### src/rtl/rv_mem_rmw_sequencer.sv
// Byte-masked request front end: reads, full writes and read-modify-write partial writes
// on a word-level memory command/result stream. Define RV_MEM_RMW_WRITE_ACK_EN to acknowledge writes.
module rv_mem_rmw_sequencer #(
  parameter  int DATA_WIDTH = 32,
  parameter  int ADDR_WIDTH = 10,
  localparam int MASK_WIDTH = DATA_WIDTH / 8
) (
  input  logic                  clk,
  input  logic                  rst,
  // request side
  input  logic                  i_req_valid,
  output logic                  o_req_ready,
  input  logic                  i_req_op,
  input  logic [ADDR_WIDTH-1:0] i_req_addr,
  input  logic [DATA_WIDTH-1:0] i_req_data,
  input  logic [MASK_WIDTH-1:0] i_req_mask,
  // command stream to memory
  output logic                  o_cmd_valid,
  input  logic                  i_cmd_ready,
  output logic                  o_cmd_op,
  output logic [ADDR_WIDTH-1:0] o_cmd_addr,
  output logic [DATA_WIDTH-1:0] o_cmd_data,
  // result stream from memory
  input  logic                  i_res_valid,
  output logic                  o_res_ready,
  input  logic                  i_res_op,
  input  logic [ADDR_WIDTH-1:0] i_res_addr,
  input  logic [DATA_WIDTH-1:0] i_res_data,
  // response side
  output logic                  o_resp_valid,
  input  logic                  i_resp_ready,
  output logic [ADDR_WIDTH-1:0] o_resp_addr,
  output logic [DATA_WIDTH-1:0] o_resp_data
);

  localparam logic RV_MEM_READ  = 1'b0;
  localparam logic RV_MEM_WRITE = 1'b1;

`ifdef RV_MEM_RMW_WRITE_ACK_EN
  localparam logic ACK_EN = 1'b1;
`else
  localparam logic ACK_EN = 1'b0;
`endif

  typedef enum logic [2:0] {
    S_IDLE,
    S_RD_ISSUE,
    S_RD_WAIT,
    S_WR_ISSUE,
    S_RESP
  } state_t;

  state_t                  r_state;
  state_t                  w_state_nxt;

  // latched request
  logic                    r_op,        w_op_nxt;
  logic [ADDR_WIDTH-1:0]   r_addr,      w_addr_nxt;
  logic [DATA_WIDTH-1:0]   r_data,      w_data_nxt;
  logic [MASK_WIDTH-1:0]   r_mask,      w_mask_nxt;

  // registered outputs
  logic                    r_req_ready, w_req_ready_nxt;
  logic                    r_cmd_valid, w_cmd_valid_nxt;
  logic                    r_cmd_op,    w_cmd_op_nxt;
  logic [ADDR_WIDTH-1:0]   r_cmd_addr,  w_cmd_addr_nxt;
  logic [DATA_WIDTH-1:0]   r_cmd_data,  w_cmd_data_nxt;
  logic                    r_res_ready, w_res_ready_nxt;
  logic                    r_resp_valid, w_resp_valid_nxt;
  logic [ADDR_WIDTH-1:0]   r_resp_addr, w_resp_addr_nxt;
  logic [DATA_WIDTH-1:0]   r_resp_data, w_resp_data_nxt;

  logic                    w_accept;
  logic                    w_mask_full;
  logic                    w_mask_zero;
  logic                    w_res_hit;
  logic [DATA_WIDTH-1:0]   w_merged;

  assign w_accept    = i_req_valid && r_req_ready;
  assign w_mask_full = &i_req_mask;
  assign w_mask_zero = ~|i_req_mask;

  // Only a read result for the outstanding address belongs to this transaction.
  assign w_res_hit = i_res_valid && r_res_ready &&
                     (i_res_op == RV_MEM_READ) && (i_res_addr == r_addr);

  always_comb begin
    w_merged = i_res_data;
    for (int i = 0; i < MASK_WIDTH; i++) begin
      if (r_mask[i]) begin
        w_merged[8*i +: 8] = r_data[8*i +: 8];
      end
    end
  end

  always_comb begin
    // NOTE: every signal gets a hold/default value first so no path through the
    // case statement leaves it unassigned, which would otherwise infer a latch.
    w_state_nxt      = r_state;
    w_op_nxt         = r_op;
    w_addr_nxt       = r_addr;
    w_data_nxt       = r_data;
    w_mask_nxt       = r_mask;
    w_cmd_valid_nxt  = r_cmd_valid;
    w_cmd_op_nxt     = r_cmd_op;
    w_cmd_addr_nxt   = r_cmd_addr;
    w_cmd_data_nxt   = r_cmd_data;
    w_resp_valid_nxt = r_resp_valid;
    w_resp_addr_nxt  = r_resp_addr;
    w_resp_data_nxt  = r_resp_data;

    case (r_state)
      S_IDLE: begin
        if (w_accept) begin
          w_op_nxt   = i_req_op;
          w_addr_nxt = i_req_addr;
          w_data_nxt = i_req_data;
          w_mask_nxt = i_req_mask;
          if (i_req_op == RV_MEM_WRITE && w_mask_full) begin
            w_state_nxt     = S_WR_ISSUE;
            w_cmd_valid_nxt = 1'b1;
            w_cmd_op_nxt    = RV_MEM_WRITE;
            w_cmd_addr_nxt  = i_req_addr;
            w_cmd_data_nxt  = i_req_data;
          end else if (i_req_op == RV_MEM_READ || !w_mask_zero) begin
            w_state_nxt     = S_RD_ISSUE;
            w_cmd_valid_nxt = 1'b1;
            w_cmd_op_nxt    = RV_MEM_READ;
            w_cmd_addr_nxt  = i_req_addr;
          end else if (ACK_EN) begin
            // Empty write: nothing to store, acknowledge with a zero word.
            w_state_nxt      = S_RESP;
            w_resp_valid_nxt = 1'b1;
            w_resp_addr_nxt  = i_req_addr;
            w_resp_data_nxt  = '0;
          end
        end
      end

      S_RD_ISSUE: begin
        if (i_cmd_ready) begin
          w_cmd_valid_nxt = 1'b0;
          w_state_nxt     = S_RD_WAIT;
        end
      end

      S_RD_WAIT: begin
        if (w_res_hit) begin
          if (r_op == RV_MEM_READ) begin
            w_state_nxt      = S_RESP;
            w_resp_valid_nxt = 1'b1;
            w_resp_addr_nxt  = r_addr;
            w_resp_data_nxt  = i_res_data;
          end else begin
            w_state_nxt     = S_WR_ISSUE;
            w_cmd_valid_nxt = 1'b1;
            w_cmd_op_nxt    = RV_MEM_WRITE;
            w_cmd_addr_nxt  = r_addr;
            w_cmd_data_nxt  = w_merged;
          end
        end
      end

      S_WR_ISSUE: begin
        if (i_cmd_ready) begin
          w_cmd_valid_nxt = 1'b0;
          if (ACK_EN) begin
            w_state_nxt      = S_RESP;
            w_resp_valid_nxt = 1'b1;
            w_resp_addr_nxt  = r_addr;
            w_resp_data_nxt  = r_cmd_data;
          end else begin
            w_state_nxt = S_IDLE;
          end
        end
      end

      S_RESP: begin
        if (i_resp_ready) begin
          w_resp_valid_nxt = 1'b0;
          w_state_nxt      = S_IDLE;
        end
      end

      default: begin
        w_state_nxt      = S_IDLE;
        w_cmd_valid_nxt  = 1'b0;
        w_resp_valid_nxt = 1'b0;
      end
    endcase

    // Handshake-ready flags are registered copies of the upcoming state.
    w_req_ready_nxt = (w_state_nxt == S_IDLE);
    w_res_ready_nxt = (w_state_nxt == S_RD_WAIT);
  end

  // NOTE: state is updated with non-blocking assignments so every register
  // samples the pre-edge values, independent of statement order.
  always_ff @(posedge clk) begin
    if (rst) begin
      r_state      <= S_IDLE;
      r_op         <= RV_MEM_READ;
      r_addr       <= '0;
      r_data       <= '0;
      r_mask       <= '0;
      r_req_ready  <= 1'b0;
      r_cmd_valid  <= 1'b0;
      r_cmd_op     <= RV_MEM_READ;
      r_cmd_addr   <= '0;
      r_cmd_data   <= '0;
      r_res_ready  <= 1'b0;
      r_resp_valid <= 1'b0;
      r_resp_addr  <= '0;
      r_resp_data  <= '0;
    end else begin
      r_state      <= w_state_nxt;
      r_op         <= w_op_nxt;
      r_addr       <= w_addr_nxt;
      r_data       <= w_data_nxt;
      r_mask       <= w_mask_nxt;
      r_req_ready  <= w_req_ready_nxt;
      r_cmd_valid  <= w_cmd_valid_nxt;
      r_cmd_op     <= w_cmd_op_nxt;
      r_cmd_addr   <= w_cmd_addr_nxt;
      r_cmd_data   <= w_cmd_data_nxt;
      r_res_ready  <= w_res_ready_nxt;
      r_resp_valid <= w_resp_valid_nxt;
      r_resp_addr  <= w_resp_addr_nxt;
      r_resp_data  <= w_resp_data_nxt;
    end
  end

  assign o_req_ready  = r_req_ready;
  assign o_cmd_valid  = r_cmd_valid;
  assign o_cmd_op     = r_cmd_op;
  assign o_cmd_addr   = r_cmd_addr;
  assign o_cmd_data   = r_cmd_data;
  assign o_res_ready  = r_res_ready;
  assign o_resp_valid = r_resp_valid;
  assign o_resp_addr  = r_resp_addr;
  assign o_resp_data  = r_resp_data;

endmodule

### config.mk
export PLATFORM = ihp-sg13g2
export DESIGN_NAME = rv_mem_rmw_sequencer
export DESIGN_NICKNAME = d
export VERILOG_FILES = /design/src/rtl/rv_mem_rmw_sequencer.sv
export SDC_FILE = /design/constraint.sdc
export NUM_CORES = 1
export LEC_CHECK = 0
export BUFFER_PORTS_ARGS = -buffer_cell sg13g2_buf_1
export CAP_MARGIN = 20
export CORE_MARGIN = 20
export CORE_UTILIZATION = 38
export DETAILED_ROUTE_END_ITERATION = 6
export SETUP_SLACK_MARGIN = 0.2
export SLEW_MARGIN = 40
export SYNTH_ARGS = -nofsm -noshare
export SYNTH_HDL_FRONTEND = slang
export SYNTH_SLANG_ARGS = --single-unit
### constraint.sdc
create_clock -name clk -period 1.35 [get_ports clk]
set_input_delay 0.135 -clock clk [delete_from_list [all_inputs] [get_ports clk]]
set_output_delay 0.135 -clock clk [all_outputs]
set_load 0.01 [all_outputs]
==> flow_summary.yaml, run 1 <==
timing:
  max_slew_margin_pct: 90.19
  final-setup-viol-count: 0
  final.period_utilization_pct: 97.60
  drv_fanout: 1
  slew_violations: 0
  max_freq_ghz: 0.7590
  grt_setup_unrepaired: "true"
  finalHoldViolCount: 0
  worstMarginPinSlew_ns: 0.2460
  finalSetupTns_ns: 0
  fin_crit_ns: 1.318
  finClkSkew_ns: 0.006445
flow_run:
  maxCapViolations: 0
detailed_routing:
  via_count: 6892
  antenna_left: 0
  wire_per_inst_microns: 25.31
  drc: 0
  metal2_length_microns: 18850
  drtIter0Drc: 228
  vias_per_cell: 5.174
  drt_wl_total_microns: 33720
  first_pass_iters: 4
  metal3_length_microns: 14230
  dr_wl_metal4_microns: 628
synthesis:
  synth_compound_area_share_pct: 8.792
  synth_area_leaders: "dfrbpq_1 53%, mux2_1 11%, nand2_1 10%, a21oi_1 6.7%, nor2_1 4.7%"
  ys.warnings.count: 1
  syn_area_sq_um: 12920
  syn_area_per_cell_sq_um: 16.54
  ys_seq_elements: 139
  synth_ff_type: "dfrbpq_1"
  ys_types: 29
  synthTopCellsByCount: "181 x nand2_1, 139 x dfrbpq_1, 96 x a21oi_1"
  synth-xor-area-share_pct: 1.236
  synth.area.mux_share_pct: 10.53
  synthSimpleGateAreaFrac_pct: 22.05
  syn_inst: 781
  synth_comb_area_leader: "simple AND/OR/NAND/NOR gates"
  synth_top_cell_area_share_pct: 52.71
  synth_most_common_cell: "nand2_1"
  synth_top_area_cell: "dfrbpq_1"
  ys_seq_area_share_pct: 52.71
layout:
  layout-drive-gt1-share_pct: 18.84
  final_util_pct: 61.17
  finalInstanceArea_sq_um: 20400
  areaGrowthSynthToFinish_pct: 57.95
  diodes: 0
  nets: 1418
global_routing:
  grt_max_degree: 17
  track_usage_pct: 8.813
  antenna_found_initial: 0
  first_global_vias: 7352
  grt_pass1_wl_microns: 51340
  grt_overflow: 0
pwr:
  vdd_drop_max_mv: 9.617
  power_leakage_uw: 0.9720
  p_per_area_nw_per_um2: 581.7
  p_total_uw: 11870
worst_setup_path:
  setup.worst_path.start_class: "register"
  critical_path_class: "register to register"
  cp_max_fo: 3
  end_kind: "register"
  crit_required_ns: 1.59
  cp.arrival_ns: 1.56
clock_network:
  clock_path_buffers: 3
  numCtsBuffers: 49
  clk_latency_ns: 0.37
  cts.sinks: 139
  clk_pin_slew_worst_paths_ns: 0.03
  htree_levels: 5
  cts_root_buf: "buf_8"
  cts_tree: "done"
die:
  die_w_microns: 224.4
  fp-row-count: 48
  die-area_sq_um: 50350
  die_y_microns: 224.4
  start_util_pct: 38.73
  tap_cells: 0
  core_sq_um: 33360
  io_pins: 185
placement:
  finalWeightedCongestion: 0.5667
  placed_cell_area_sq_um: 15890
  post-dp-hpwl_microns: 24720
  io_buffers: 184
status:
  violations: "fanout limit"
  status: "complete, but fails checks"
worst_hold_path:
  hold_class: "primary input to register"
## flip-flops by register name, summed over array words and instances (netlist names)
signal	count
o_resp_addr	10
o_cmd_data	32
r_op	1
o_req_ready	1
o_cmd_addr	10
o_resp_valid	1
r_state	3
o_cmd_valid	1
o_res_ready	1
o_resp_data	32
r_data	32
r_addr	10
o_cmd_op	1
r_mask	4
## report_power, final
part / total, uW / switching, uW / internal, uW
logic: 990 / 491 / 499
registers: 5810 / 51.3 / 5760
clock network: 5070 / 1530 / 3540
## worst max-delay path, cell delays in order, from the launching register on
cell and delay, ns:
dfrbpq_2 0.18, xor2_1 0.10, nor4_2 0.20, buf_2 0.14, buf_8 0.07, nand4_1 0.14
o21ai_1 0.18, buf_1 0.13, nor3_2 0.04
## per-layer routing
metal	up-vias	GRT usage [%]	part of all wire [%]
Metal1	3673	-	-
Metal2	3100	22.42	56
Metal3	117	13.77	42
Metal4	2	0	1.9
Metal5	-	0	0.024
## layout make-up
type	count	area, sq um
sequential	139	6828
clock buffer	50	1511
tie	139	1009
fill	1700	12950
timing repair buffer	415	4899
multi-input combinational	562	6011
clock inverter	11	59.88
inverter	16	87.09
## worst paths after layout
path                       start        endpoint  slack, ns  cells after the start
setup / recovery       r_addr[3]     o_res_ready       0.03                      8
hold / removal      i_resp_ready      r_state[2]       0.09                      4
setup reg to reg       r_addr[3]     o_res_ready       0.03                      8
hold reg to reg   o_resp_data[8]  o_resp_data[8]       0.29                      2
## what timing repair did
item / CTS / global route
pin swaps: 49 / 45
hold endpoints to repair: 79 / 0
setup endpoints to repair: 123 / 128
resized for setup: 111 / 100
hold buffers: 79 / 0
setup buffers: 21 / 9
## metrics by stage
step           setup WS, ns  cells  hold slack (ns)
2_1_floorplan        0.1470    919           0.2408
5_1_grt            -0.05099   1332          0.07402
6_report            0.03246   1332          0.08706
4_1_cts             0.05895   1323          0.06262
3_5_place_dp       -0.04610   1162           0.2818
3_3_place_gp       -0.06598   1162           0.2775
## cell usage in the layout, fill, tap and decap left out, types with 10 or more instances in the layout
cell and n:
a21oi_1 56, a21oi_2 40, a221oi_1 14, buf_1 264, buf_16 33, buf_2 22, buf_8 59, dfrbpq_1 129
dfrbpq_2 10, dlygate4sd3_1 79, inv_1 27, mux2_1 75, nand2_1 112, nand2_2 69, nor2_1 82, nor2b_1 32
nor3_1 33, tiehi 139, xor2_1 10
## cell families after synthesis
| group | after synthesis |
|---|---|
| AND/OR/NAND/NOR | 360 |
| flip-flops | 139 |
| multiplexers | 75 |
| buffers and inverters | 79 |
| other | 1 |
| AO/OA/AOI/OAI | 116 |
| XOR/XNOR | 11 |
(Power assumes the default switching activity.)
==> run 2: changes to the inputs <==
BUFFER_PORTS_ARGS = -buffer_cell sg13g2_buf_4   (was -buffer_cell sg13g2_buf_1)
==> flow_summary.yaml, run 2 (same netlist as run 1, synthesis figures left out) <==
worst_setup_path:
  cp_top_family: "buffers and inverters"
  rrSetupSlack_ns: -0.01
  r2r-end: "o_cmd_data[14]"
  crit_top_cell: "buf_2"
  cp_cell_sequence: "xor2_1, nor4_2, buf_2, a21o_2, nand3_1, buf_2, buf_8, buf_16, mux2_1"
  cp.arrival_ns: 1.61
  critical_path_class: "register to register"
  cp_max_fo: 4
  end_kind: "register"
  critPathBufInv: 4
  slowest_delay_ns: 0.19
  crit_start: "r_addr[1]"
  crit_path_end: "o_cmd_data[14]"
  slowest_stage: "dfrbpq_2"
  crit_cells: 9
  reg2reg_depth: 9
  setup.worst_path.start_class: "register"
  crit_required_ns: 1.60
  r2r-start: "r_addr[1]"
detailed_routing:
  drt_wl_total_microns: 34270
  wire_per_inst_microns: 25.97
  vias_per_cell: 5.148
  antenna_left: 0
  drc: 0
  metal2_length_microns: 19180
  first_pass_iters: 4
  dr_wl_metal4_microns: 628
  metal3_length_microns: 14470
  highest_layer: "Metal4"
  drtIter0Drc: 308
  via_count: 6795
timing:
  worstMarginPinSlew_ns: 0.2510
  grt_setup_unrepaired: "true"
  drv_fanout: 1
  finClkSkew_ns: 0.007010
  slew_violations: 0
  fin_crit_ns: 1.365
  worst_slack_ns: -0.01462
  final.period_utilization_pct: 101.1
  max_freq_ghz: 0.7328
  finalHoldViolCount: 0
  max_slew_margin_pct: 89.99
  final-setup-viol-count: 14
placement:
  post-dp-hpwl_microns: 25490
  placed_cell_area_sq_um: 17230
  placedCellCount: 1154
  finalWeightedCongestion: 0.5675
  io_buffers: 184
layout:
  fill_cells: 1572
  final_util_pct: 64.57
  multiInputGateArea_sq_um: 5997
  nets: 1407
  ff_latch_area_sq_um: 6819
  areaGrowthSynthToFinish_pct: 66.73
  final_common_cell: "buf_4"
  layout-drive-gt1-share_pct: 31.44
  diodes: 0
  finalInstanceArea_sq_um: 21540
  final_cell_mix: "195 x buf_4, 139 x tiehi, 134 x dfrbpq_1"
  instances_no_fill: 1320
global_routing:
  grt_pass1_wl_microns: 51750
  track_usage_pct: 8.920
  antenna_found_initial: 0
  grt_overflow: 0
  grt_max_degree: 17
  first_global_vias: 7260
pwr:
  p_per_area_nw_per_um2: 557.2
  vdd_drop_max_mv: 9.433
  power_leakage_uw: 0.9465
die:
  core_sq_um: 33360
  die_w_microns: 224.4
  start_util_pct: 38.73
  die_y_microns: 224.4
  tap_cells: 0
  die-area_sq_um: 50350
  fp-row-count: 48
  io_pins: 185
flow_run:
  maxCapViolations: 0
worst_hold_path:
  hold_class: "primary input to register"
  whs_path_depth: 3
status:
  violations: "fanout limit, setup timing"
  status: "complete, but fails checks"
clock_network:
  numCtsBuffers: 49
  htree_levels: 5
  cts.sinks: 139
  cts_root_buf: "buf_8"
  cts_tree: "done"
  clk_latency_ns: 0.37
  clock_path_buffers: 3
  clk_pin_slew_worst_paths_ns: 0.03
==> run 2: stage by stage <==
stage	hold WS (ns)	power (uW)	worst slack, ns	setup TNS, ns
floorplan	0.2408	6285	0.1470	0
finish	0.05768	12000	-0.01462	-0.1065
global placement	0.2853	6708	0.01063	0
global route	0.04045	12360	-0.06684	-2.001
CTS	0.02529	11980	0.03562	0
detailed placement	0.2876	6718	-0.03258	-0.4085
==> run 2: cell type report <==
type | instances | share of cell area (%)
Tie cell | 139 | 4.684
Inverter | 16 | 0.4043
Multi-Input combinational cell | 562 | 27.84
Clock buffer | 49 | 6.983
Clock inverter | 11 | 0.2780
Sequential cell | 139 | 31.66
Timing Repair Buffer | 404 | 28.15
==> run 2: layer usage <==
layer	up-vias	track usage [%]
Metal1	3646	-
Metal2	3049	22.92
Metal3	100	13.76
Metal4	0	0
Metal5	-	0
==> run 2: what timing repair did <==
| item | in CTS | in global routing |
|---|---|---|
| endpoints found under the setup margin | 133 | 135 |
| hold buffers | 79 | 0 |
| hold endpoints to repair | 79 | 0 |
| gates cloned | 0 | 0 |
| resized for setup | 115 | 69 |
| pin swaps | 86 | 18 |
| setup buffers | 17 | 10 |
==> run 2: worst min path at each step <==
stage	end	slack [ns]	startpoint
floorplan	r_addr[0]	0.24	i_req_addr[0]
global placement	o_resp_data[2]	0.29	o_resp_data[2]
detailed placement	o_resp_data[10]	0.29	o_resp_data[10]
CTS	o_resp_data[10]	0.03	rst
global route	o_resp_data[10]	0.04	rst
finish	o_resp_data[10]	0.06	rst
==> run 2: power breakdown <==
part	switching [uW]	total, uW	internal, uW
Sequential	55.0	5810	5760
Clock	1540	5080	3530
Combinational	499	1110	614
Total	2100	12000	9910
==> run 2: tightest hold or removal path: stages <==
cell and delay (ns):
buf_4 0.10, buf_1 0.11, a21oi_1 0.04
==> run 3: changes to the inputs <==
ABC_AREA = 1   (was default)
==> flow_summary.yaml, run 3 <==
worst_setup_path:
  cp_cell_sequence: "xnor2_1, nand2_1, nor2b_1, buf_2, nand3_1, buf_4, nor2b_2, inv_4, buf_16, buf_16, buf_8, o21ai_1, a21oi_2"
  crit_top_cell: "buf_16"
  setup.worst_path.start_class: "register"
  critical_path_class: "register to register"
  slowest_delay_ns: 0.19
  cp_max_fo: 5
  crit_required_ns: 1.60
  slowest_stage: "dfrbpq_2"
  end_kind: "register"
  cp.arrival_ns: 1.62
layout:
  diodes: 0
  layout-drive-gt1-share_pct: 29.97
  areaGrowthSynthToFinish_pct: 66.69
  final_cell_mix: "194 x buf_4, 172 x a21oi_1, 139 x tiehi"
  final_common_cell: "buf_4"
  nets: 1484
synthesis:
  synth_most_common_cell: "a21oi_1"
  ys_types: 25
  synth_compound_area_share_pct: 20.64
  ys_seq_area_share_pct: 53.06
  synth_comb_area_leader: "compound AO/OA/AOI/OAI gates"
  synthSimpleGateAreaFrac_pct: 15.34
  syn_inst: 846
  synth_top_cell_area_share_pct: 53.06
  synth-xor-area-share_pct: 1.244
  ys.warnings.count: 1
  syn_area_per_cell_sq_um: 15.17
  synthTopCellsByCount: "193 x a21oi_1, 139 x dfrbpq_1, 112 x inv_1"
  syn_area_sq_um: 12830
  synth_top_area_cell: "dfrbpq_1"
  synth.area.mux_share_pct: 0
  synth_area_leaders: "dfrbpq_1 53%, a21oi_1 14%, o21ai_1 7.0%, nand2_1 5.9%, inv_1 4.8%"
  ys_seq_elements: 139
  synth_ff_type: "dfrbpq_1"
detailed_routing:
  dr_wl_metal4_microns: 1054
  wire_per_inst_microns: 24.38
  first_pass_iters: 6
  metal3_length_microns: 14860
  drt_wl_total_microns: 34080
  metal2_length_microns: 18170
  via_count: 7031
  antenna_left: 0
  vias_per_cell: 5.029
  drc: 0
  drtIter0Drc: 258
clock_network:
  clk_latency_ns: 0.38
  htree_levels: 5
  clk_pin_slew_worst_paths_ns: 0.03
  numCtsBuffers: 49
  cts_root_buf: "buf_8"
  cts_tree: "done"
  cts.sinks: 139
  clock_path_buffers: 3
global_routing:
  grt_overflow: 0
  track_usage_pct: 8.932
  antenna_found_initial: 0
  first_global_vias: 7398
  grt_pass1_wl_microns: 51110
  grt_max_degree: 17
timing:
  final.period_utilization_pct: 101.7
  fin_crit_ns: 1.373
  hold_slack_ns: 0.02544
  drv_fanout: 1
  worst_slack_ns: -0.02256
  max_freq_ghz: 0.7286
  grt_setup_unrepaired: "true"
  final-setup-viol-count: 2
  finalHoldViolCount: 0
  worstMarginPinSlew_ns: 0.2630
  max_slew_margin_pct: 89.51
  finClkSkew_ns: 0.01365
  slew_violations: 0
status:
  violations: "fanout limit, setup timing"
  status: "complete, but fails checks"
pwr:
  vdd_drop_max_mv: 50.82
  combPwrFrac_pct: 10.7
  p_per_area_nw_per_um2: 576.2
  p_clk_share_pct: 41.2
  p_int_uw: 10090
  switching_share_pct: 18.17
  power_leakage_uw: 0.9057
  sequentialPowerShare_pct: 48.1
  p_total_uw: 12330
  p_sw_uw: 2239
placement:
  dp_slack_ns: -0.2680
  post-dp-hpwl_microns: 25370
  finalWeightedCongestion: 0.5392
  io_buffers: 184
worst_hold_path:
  hold_class: "primary input to register"
die:
  die_w_microns: 223.8
  tap_cells: 0
  start_util_pct: 39.40
  io_pins: 185
  die_y_microns: 223.8
  core_sq_um: 32580
  fp-row-count: 47
  die-area_sq_um: 50070
flow_run:
  maxCapViolations: 0
-- run 3: critical path, delay by kind of cell, from the launching register on --
family | cells | cell delay (ns)
compound gates | 2 | 0.20
xor+xnor | 1 | 0.08
buf+inv | 6 | 0.48
flops | 1 | 0.19
simple gates | 4 | 0.28
-- run 3: logic make-up after synthesis --
| family | count (synthesis) |
|---|---|
| flops | 139 |
| simple gates | 234 |
| compound gates | 292 |
| xor+xnor | 11 |
| other cells | 1 |
| buf+inv | 169 |
-- run 3: path summary, 6_finish.rpt --
path | startpoint | slack, ns | depth (start not counted) | end
max | r_addr[5] | -0.02 | 13 | o_resp_data[26]
min | i_req_data[8] | 0.03 | 3 | r_data[8]
max reg2reg | r_addr[5] | -0.02 | 13 | o_resp_data[26]
min reg2reg | r_data[6] | 0.28 | 2 | r_data[6]
-- run 3: through the flow --
step | utilization, % | area [sq um] | setup TNS [ns] | std cells
CTS | 64.40 | 20980 | -0.001486 | 1385
global route | 65.67 | 21390 | -11.03 | 1398
global placement | 52.77 | 17190 | -13.90 | 1237
finish | 65.67 | 21390 | -0.03242 | 1398
detailed placement | 52.77 | 17190 | -16.37 | 1237
floorplan | - | 13870 | 0 | 984
-- run 3: routing by layer --
metal   share of wire [%]  vias up  global-route usage, %
Metal1                  -     3808                      -
Metal2                 53     3077                  22.17
Metal4                3.1        0                      0
Metal5                  0        -                      0
Metal3                 44      146                  14.40
-- run 3: repair_timing --
action                                  in CTS  in global routing
hold endpoints to repair                    77                  3
pin swaps                                   17                 21
hold buffers                                74                  3
gates resized for setup                    101                 25
setup buffers                               13                 10
endpoints found under the setup margin     127                136
-- run 3: area by class of cell --
type	count	area, sq um
fillers	1577	11180
flip-flops and latches	139	6828
repair buffers	410	6416
multi-input cells	537	4953
clock buffers	50	1511
tie cells	139	1009
inverters	112	615.1
clock inverters	11	59.88
-- run 3: power by group through the flow --
stage / Combinational [uW] / Clock (uW) / Sequential (uW)
2_1_floorplan: 548 / 0 / 5980
3_3_place_gp: 1060 / 0 / 5980
3_5_place_dp: 1070 / 0 / 5980
4_1_cts: 1280 / 5140 / 5940
5_1_grt: 1450 / 5350 / 5950
6_report: 1310 / 5080 / 5930
